### src/rtl/l2_miss_fill_ctrl.sv
// L2 miss/fill sequencer: one request at a time, tag lookup, fixed-latency L2 or DRAM
// service, tag fill on a miss, completion pulse, and saturating hit/miss statistics.
module l2_miss_fill_ctrl #(
   parameter int ADDR_W     = 32,
   parameter int LINE_LOG   = 6,
   parameter int L2_DELAY   = 20,
   parameter int DRAM_DELAY = 400
) (
   input  logic              clk,
   input  logic              reset,
   input  logic              req_valid,
   input  logic [ADDR_W-1:0] req_addr,
   output logic              req_ready,
   input  logic              abort,
   output logic [ADDR_W-1:0] lookup_addr,
   output logic              lookup_valid,
   input  logic              l2_hit,
   output logic              tag_write,
   output logic [ADDR_W-1:0] tag_write_addr,
   output logic              stall,
   output logic              resp_valid,
   output logic              resp_hit,
   output logic [ADDR_W-1:0] resp_addr,
   output logic [15:0]       hit_count,
   output logic [15:0]       miss_count
);

   typedef enum logic [2:0] {
      IDLE      = 3'd0,
      LOOKUP    = 3'd1,
      WAIT_L2   = 3'd2,
      WAIT_DRAM = 3'd3,
      FILL      = 3'd4,
      RESP      = 3'd5
   } state_t;

   localparam logic [9:0]        L2_LOAD   = 10'(L2_DELAY - 1);
   localparam logic [9:0]        DRAM_LOAD = 10'(DRAM_DELAY - 1);
   localparam logic [ADDR_W-1:0] LINE_MASK = ~((ADDR_W'(1) << LINE_LOG) - ADDR_W'(1));

   function automatic logic [15:0] sat_inc(input logic [15:0] v);
      return (v == 16'hFFFF) ? v : v + 16'd1;
   endfunction

   state_t            state_q;
   logic [9:0]        cnt_q;
   logic [ADDR_W-1:0] addr_q;
   logic              hit_q;
   logic [15:0]       hit_cnt_q;
   logic [15:0]       miss_cnt_q;
   logic              req_ready_q;
   logic              stall_q;
   logic              lookup_valid_q;
   logic [ADDR_W-1:0] lookup_addr_q;
   logic              tag_write_q;
   logic [ADDR_W-1:0] tag_write_addr_q;
   logic              resp_valid_q;
   logic              resp_hit_q;
   logic [ADDR_W-1:0] resp_addr_q;

   // Sequencer state, service countdown, statistics and all registered outputs.
   always_ff @(posedge clk or posedge reset) begin
      if (reset) begin
         state_q          <= IDLE;
         cnt_q            <= 10'd0;
         addr_q           <= '0;
         hit_q            <= 1'b0;
         hit_cnt_q        <= 16'd0;
         miss_cnt_q       <= 16'd0;
         req_ready_q      <= 1'b1;
         stall_q          <= 1'b0;
         lookup_valid_q   <= 1'b0;
         lookup_addr_q    <= '0;
         tag_write_q      <= 1'b0;
         tag_write_addr_q <= '0;
         resp_valid_q     <= 1'b0;
         resp_hit_q       <= 1'b0;
         resp_addr_q      <= '0;
      end else begin
         // Strobes and their addresses are single-cycle; only the entering transition sets them.
         lookup_valid_q   <= 1'b0;
         lookup_addr_q    <= '0;
         tag_write_q      <= 1'b0;
         tag_write_addr_q <= '0;
         resp_valid_q     <= 1'b0;
         resp_hit_q       <= 1'b0;
         resp_addr_q      <= '0;
         case (state_q)
            IDLE: begin
               if (req_valid) begin
                  addr_q         <= req_addr;
                  state_q        <= LOOKUP;
                  lookup_valid_q <= 1'b1;
                  lookup_addr_q  <= req_addr;
                  stall_q        <= 1'b1;
                  req_ready_q    <= 1'b0;
               end else begin
                  stall_q     <= 1'b0;
                  req_ready_q <= 1'b1;
               end
            end
            LOOKUP: begin
               if (abort) begin
                  state_q     <= IDLE;
                  cnt_q       <= 10'd0;
                  stall_q     <= 1'b0;
                  req_ready_q <= 1'b1;
               end else if (l2_hit) begin
                  cnt_q     <= L2_LOAD;
                  hit_q     <= 1'b1;
                  hit_cnt_q <= sat_inc(hit_cnt_q);
                  state_q   <= WAIT_L2;
               end else begin
                  cnt_q      <= DRAM_LOAD;
                  hit_q      <= 1'b0;
                  miss_cnt_q <= sat_inc(miss_cnt_q);
                  state_q    <= WAIT_DRAM;
               end
            end
            WAIT_L2, WAIT_DRAM: begin
               if (abort) begin
                  state_q     <= IDLE;
                  cnt_q       <= 10'd0;
                  stall_q     <= 1'b0;
                  req_ready_q <= 1'b1;
               end else if (cnt_q != 10'd0) begin
                  cnt_q <= cnt_q - 10'd1;
               end else if (state_q == WAIT_L2) begin
                  state_q      <= RESP;
                  resp_valid_q <= 1'b1;
                  resp_hit_q   <= hit_q;
                  resp_addr_q  <= addr_q;
               end else begin
                  state_q          <= FILL;
                  tag_write_q      <= 1'b1;
                  tag_write_addr_q <= addr_q & LINE_MASK;
               end
            end
            FILL: begin
               state_q      <= RESP;
               resp_valid_q <= 1'b1;
               resp_hit_q   <= hit_q;
               resp_addr_q  <= addr_q;
            end
            RESP: begin
               state_q     <= IDLE;
               stall_q     <= 1'b0;
               req_ready_q <= 1'b1;
            end
            default: begin
               state_q     <= IDLE;
               cnt_q       <= 10'd0;
               stall_q     <= 1'b0;
               req_ready_q <= 1'b1;
            end
         endcase
      end
   end

   assign req_ready      = req_ready_q;
   assign stall          = stall_q;
   assign lookup_valid   = lookup_valid_q;
   assign lookup_addr    = lookup_addr_q;
   assign tag_write      = tag_write_q;
   assign tag_write_addr = tag_write_addr_q;
   assign resp_valid     = resp_valid_q;
   assign resp_hit       = resp_hit_q;
   assign resp_addr      = resp_addr_q;
   assign hit_count      = hit_cnt_q;
   assign miss_count     = miss_cnt_q;

endmodule

### config.mk
export PLATFORM = ihp-sg13g2
export DESIGN_NAME = l2_miss_fill_ctrl
export DESIGN_NICKNAME = d
export VERILOG_FILES = /design/src/rtl/l2_miss_fill_ctrl.sv
export SDC_FILE = /design/constraint.sdc
export NUM_CORES = 1
export LEC_CHECK = 0
export ABC_AREA = 1
export BUFFER_PORTS_ARGS = -buffer_cell sg13g2_buf_2
export CAP_MARGIN = 20
export CORE_MARGIN = 22
export CORE_UTILIZATION = 30
export CTS_CLUSTER_SIZE = 5
export DETAILED_ROUTE_END_ITERATION = 7
export PLACE_DENSITY_LB_ADDON = 0.25
export SLEW_MARGIN = 25
export SYNTH_ARGS = -nofsm -noshare
export SYNTH_HDL_FRONTEND = slang
export SYNTH_SLANG_ARGS = --single-unit
### constraint.sdc
create_clock -name clk -period 4.7 [get_ports clk]
set_input_delay 0.705 -clock clk [delete_from_list [all_inputs] [get_ports clk]]
set_output_delay 0.705 -clock clk [all_outputs]
set_load 0.05 [all_outputs]
======== After elaboration in Yosys (flattened, before gate mapping) ========
Index checks and enable logic that the tools add are counted.
operators by class
  $add $sub $neg .......................... 3
  equal/unequal tests ..................... 11
  multiplexer cells ....................... 42
  bitwise logic cells ..................... 6
  reductions and logical operators ........ 12
operators by type and width
  operator                                            number
  two-way mux 32 bit                                  9
  one-hot mux 32 bit (2 select lines)                 1
  adder 16 x 1 -> 16 bit, second input constant       2
  == test 16 bit, second input constant               2
  one-hot mux 10 bit (3 select lines)                 1
  two-way mux 10 bit                                  2
  two-way mux 1 bit                                   18
  two-way mux 9 bit                                   2
  one-hot mux 3 bit (4 select lines)                  1
  AND reduction 2 bit                                 5
  nonzero test 10 bit                                 1
  subtractor 10 x 1 -> 10 bit, second input constant  1
  two-way mux 3 bit                                   3
  AND reduction 4 bit                                 2
  == test 3 x 2 -> 1 bit, second input constant       2
  == test 3 bit, second input constant                2
  inequality test 3 bit, second input constant        2
  inverter 1 bit                                      6
  one-hot mux 1 bit (3 select lines)                  2
  OR reduction 3 bit                                  2
  one-hot mux 1 bit (2 select lines)                  2
  == test 3 x 1 -> 1 bit, second input constant       1
  zero test 3 bit                                     1
  two-way mux 2 bit                                   1
  other kinds (3)                                     3
storage, ports and cells
  register bits ........................... 180
  word-level logic and storage cells ...... 89

======== Longest topological paths before layout ========
  word-level depth ........................ 5
  mapped depth ............................ 15
  gate-level depth less buffers ........... 14

======== Least setup slack after synthesis ========
Ideal clock, no wire load.
  kind .................................... in2reg
  start point ............................. in abort
  end point ............................... reg resp_addr_q[10] (netlist: resp_addr[10])
  setup time .............................. 0.124 ns
  data arrival time ....................... 1.681 ns
  data required time ...................... 4.576 ns
  setup slack ............................. 2.895 ns
  cell stages on the path ................. 8
  buffers on the path ..................... 1
  path through ............................ nor3_1 > inv_1 > nor2_1 > nand4_1 > nand2_1 > inv_1 > buf_1 > nor2_1
on the way
  word-level cells in the longest chain between the ends .. 2
ends and longest elaborated chain
  what                                 line  source
  from (decl)                          14    input logic abort,
  two-way mux 32 bit                   121   if (abort) begin
  one-hot mux 32 bit (2 select lines)  88    case (state_q)
  to (signal assigned)                 132   resp_addr_q <= addr_q;
  to (signal assigned)                 143   resp_addr_q <= addr_q;
  to (decl)                            59    logic [ADDR_W-1:0] resp_addr_q;
Every way passes these cells.
A chain may end at the register's enable or synchronous reset.

======== Final worst setup path ========
  start point ............................. reg miss_cnt_q[0] (netlist: miss_count[0])
  end point ............................... reg miss_cnt_q[6] (netlist: miss_count[6])
on the way
  word-level cells in the longest chain between the ends .. 3
  elaborated cells on any way between the ends .. 4
  classes of those cells .................. 1 x add/sub; 1 x eq/ne; 1 x bitwise; 1 x reduce/logical
ends and longest elaborated chain
  what                                                            line  source
  from (decl)                                                     50    logic [15:0] miss_cnt_q;
  from (signal assigned)                                          116   miss_cnt_q <= sat_inc(miss_cnt_q);
  branches (longest 3 deep; another with adder 16 x 1 -> 16 bit)  --
Several ways; the timed one is not identified.

==> reports/qor.csv <==
stage,metric,value,unit
timing,hold_ws,0.274,ns
die,Die Y,247,µm
clock_tree,Clock Tree Root,buf_8,
clock_tree,clock buffer depth,3,
layout,FILL cells,2521,
drt,routed length per instance,28.8,µm
placed_design,gpl congestion,0.551,
clock_tree,post_cts resized,0,
timing,max_slew headroom,81.3,%
global_routing,grt Metal4 use,0,%
timing,setup total negative slack,0,ns
global_routing,GR Util Metal3,9.37,%
critical_path,"Max FO, Critical Path",6,
die,Die ar.,61200,µm²
critical_path,Crit Path Class,register to register,
layout,Final #Nets,894,
synthesis,Yosys warnings,1,
critical_path,endpoint class of the critical path,register,
clock_tree,post-CTS setup buffer count,0,
synthesis,Synth Flop Type,dfrbpq_1,
timing,Final min period,2.22,ns
outcome,status,"complete, but fails checks",
clock_tree,TritonCTS clock tree,done,
global_routing,Total GRT Usage,5.48,%
power,Pwr Density,311,nW/µm²
clock_tree,total CTS buffers,49,
timing,Setup Skew,0.00686,ns
layout,antenna diode count,0,
global_routing,grt total ovfl,0,
timing,max-fanout violation count,1,
synthesis,Synth Register Bits,174,
global_routing,initial antenna violation count,0,
clock_tree,CTS clock-pin slew for the worst setup and hold paths,0.03,ns
critical_path,Critical Path AT,2.47,ns
timing,final setup fails,0,
drt,"wirelength, routed",25.0,mm
drt,DR pass1 iterations,4,
global_routing,global route hottest layer,Metal2,
die,Row Count,53,
placed_design,DPL Wire Length,19.2,mm
critical_path,CP startpoint kind,register,
die,Starting Density,30.5,%
global_routing,largest net degree at the start of global routing,17,
layout,"Core Util, Final",38.5,%
critical_path,worst endpoint required time,4.95,ns
timing,Slew @ Worst Pin,0.469,ns
clock_tree,CTS Hold Buffers Added,0,
die,Tapcell Cnt,0,
clock_tree,htree depth,5,
drt,Iter 0 DRT Violations,180,
timing,max-slew violations,0,
timing,final hold vios,0,
drt,vias per inst,5.40,
synthesis,Syn Inst Count,610,
placed_design,pre-CTS setup slack,2.14,ns
layout,Synth-to-Final Area Change,26.0,%
synthesis,Mapped Area,12400,µm²
drt,Via Count,4692,
synthesis,Yosys cell types,29,
die,Die X,247,µm
synthesis,sequential share of the synthesized area,68.6,%
global_routing,vias in the first global route,5219,
min_path,Hold Path Class,register to register,
timing,setup ws final,2.48,ns
critical_path,flop2flop setup slack,2.48,ns
power,Leak,1.66,µW
clock_tree,CTS Sinks,174,
timing,Fmax achieved,450,MHz
timing,period utilisation layout,47.2,%
global_routing,first-pass GRT wire length,37.9,mm
outcome,failing checks,max-fanout violations,
layout,area of the multi-input gates,3270,µm²
placed_design,port bufs,164,
clock_tree,Worst-Skew Late Latency,0.37,ns
synthesis,syn_area_per_cell,20.4,µm²
run,maxcap violations,0,
timing,unrepaired setup endpoints after global routing,no,
layout,share of cells above drive strength 1,29.5,%
drt,Post-DRT Antenna Nets,0,
global_routing,Metal2 GRT Util,12.9,%
power,worst vdd ir,6960,µV
die,# IOs,171,
drt,drc violations,0,
layout,Register Area,8520,µm²
die,core area,40700,µm²
## per-stage QoR
stage / instances / cell area [µm²] / power [µW]
2_1_floorplan: 615 / 12500 / 3140
3_3_place_gp: 806 / 14100 / 3390
3_5_place_dp: 806 / 14100 / 3390
4_1_cts: 869 / 15600 / 4910
5_1_grt: 869 / 15600 / 5060
6_report: 869 / 15600 / 4860
## Yosys cell counts, types with 3 or more instances
cell type / number / share of area [%]
buf_8: 3 / 0.57
xnor2_1: 12 / 1.4
dfrbpq_1: 174 / 69
xor2_1: 9 / 1.1
nand2_2: 29 / 2.5
inv_2: 3 / 0.18
nor3_1: 6 / 0.44
nor3_2: 4 / 0.53
buf_1: 19 / 1.1
nand4_1: 4 / 0.35
nor2b_1: 43 / 3.1
nand2_1: 55 / 3.2
nand3_1: 31 / 2.3
buf_2: 5 / 0.37
a21o_1: 34 / 3.5
a21oi_1: 14 / 1.0
nor2b_2: 4 / 0.41
inv_1: 58 / 2.5
o21ai_1: 19 / 1.4
nor2_1: 71 / 4.1
nor2_2: 3 / 0.26
## worst paths after layout
path	start	end	cells past startpoint
setup / recovery	miss_count[0]	miss_count[6]	11
hold / removal	addr_q[2]	resp_addr[2]	1
setup reg to reg	miss_count[0]	miss_count[6]	11
hold reg to reg	addr_q[2]	resp_addr[2]	1
max in group asynchronous	reset	resp_addr[8]	7
min in group asynchronous	reset	cnt_q[2]	2
## kinds of logic (layout without fill, tap and decap cells)
| group | after synthesis | count (layout) | share of synthesized area, % |
|---|---|---|---|
| AO/OA/AOI/OAI | 68 | 68 | 6.01 |
| XOR/XNOR | 21 | 21 | 2.45 |
| buffers and inverters | 90 | 344 | 5.00 |
| flip-flops | 174 | 174 | 68.6 |
| multiplexers | 1 | 1 | 0.146 |
| other | 1 | 6 | 0.0584 |
| AND/OR/NAND/NOR | 255 | 255 | 17.7 |
## placed cells by master, fill, tap and decap left out
| cell | n |
|---|---|
| buf_8 | 33 |
| xnor2_1 | 12 |
| nor4_1 | 2 |
| nand4_1 | 4 |
| buf_16 | 16 |
| a221oi_1 | 1 |
| tielo | 6 |
| a21o_1 | 34 |
| nor2b_2 | 4 |
| nor2_2 | 3 |
| nor3_1 | 6 |
| nor3_2 | 4 |
| buf_2 | 164 |
| nand2b_1 | 1 |
| mux2_1 | 1 |
| nor2_1 | 71 |
| inv_1 | 72 |
| nand3_1 | 31 |
| buf_1 | 56 |
| dfrbpq_1 | 174 |
| and2_1 | 1 |
| nor2b_1 | 43 |
| or2_1 | 1 |
| nand2_1 | 55 |
| xor2_1 | 9 |
| o21ai_1 | 19 |
| nand2_2 | 29 |
| a21oi_1 | 14 |
| inv_2 | 3 |
## report_power, final
group | internal, µW | switching [µW] | total, µW
Clock | 1020 | 484 | 1500
Sequential | 2440 | 98.4 | 2530
Combinational | 266 | 557 | 823
Total | 3720 | 1140 | 4860
## metal layers
metal / up-vias / wire length, µm
Metal2: 2117 / 13000
Metal5: - / 0
Metal1: 2573 / -
Metal3: 2 / 12000
Metal4: 0 / 7
## final cells by class
class	instances	share of cell area (%)
flip-flops and latches	174	54.5
multi-input cells	345	20.9
repair buffers	220	12.1
clock buffers	49	9.61
inverters	61	2.16
clock inverters	14	0.487
tie cells	6	0.278
## critical path, stage by stage (launching register included)
cell	delay, ns
dfrbpq_1	0.25
nand2_2	0.09
nor3_2	0.10
nand4_1	0.24
nor3_2	0.18
nand4_1	0.27
nor3_2	0.19
nand3_1	0.27
nand2_2	0.17
buf_1	0.21
nand2_1	0.08
nand2_1	0.04
## sequential cells by signal (all words and copies together), names as in the netlist
name            cells
hit_q               1
req_ready           1
tag_write           1
lookup_valid        1
hit_count          16
resp_valid          1
addr_q             32
tag_write_addr     26
resp_hit            1
stall               1
lookup_addr        32
resp_addr          32
cnt_q              10
state_q             3
miss_count         16
Power figures use the tool's default switching activity.
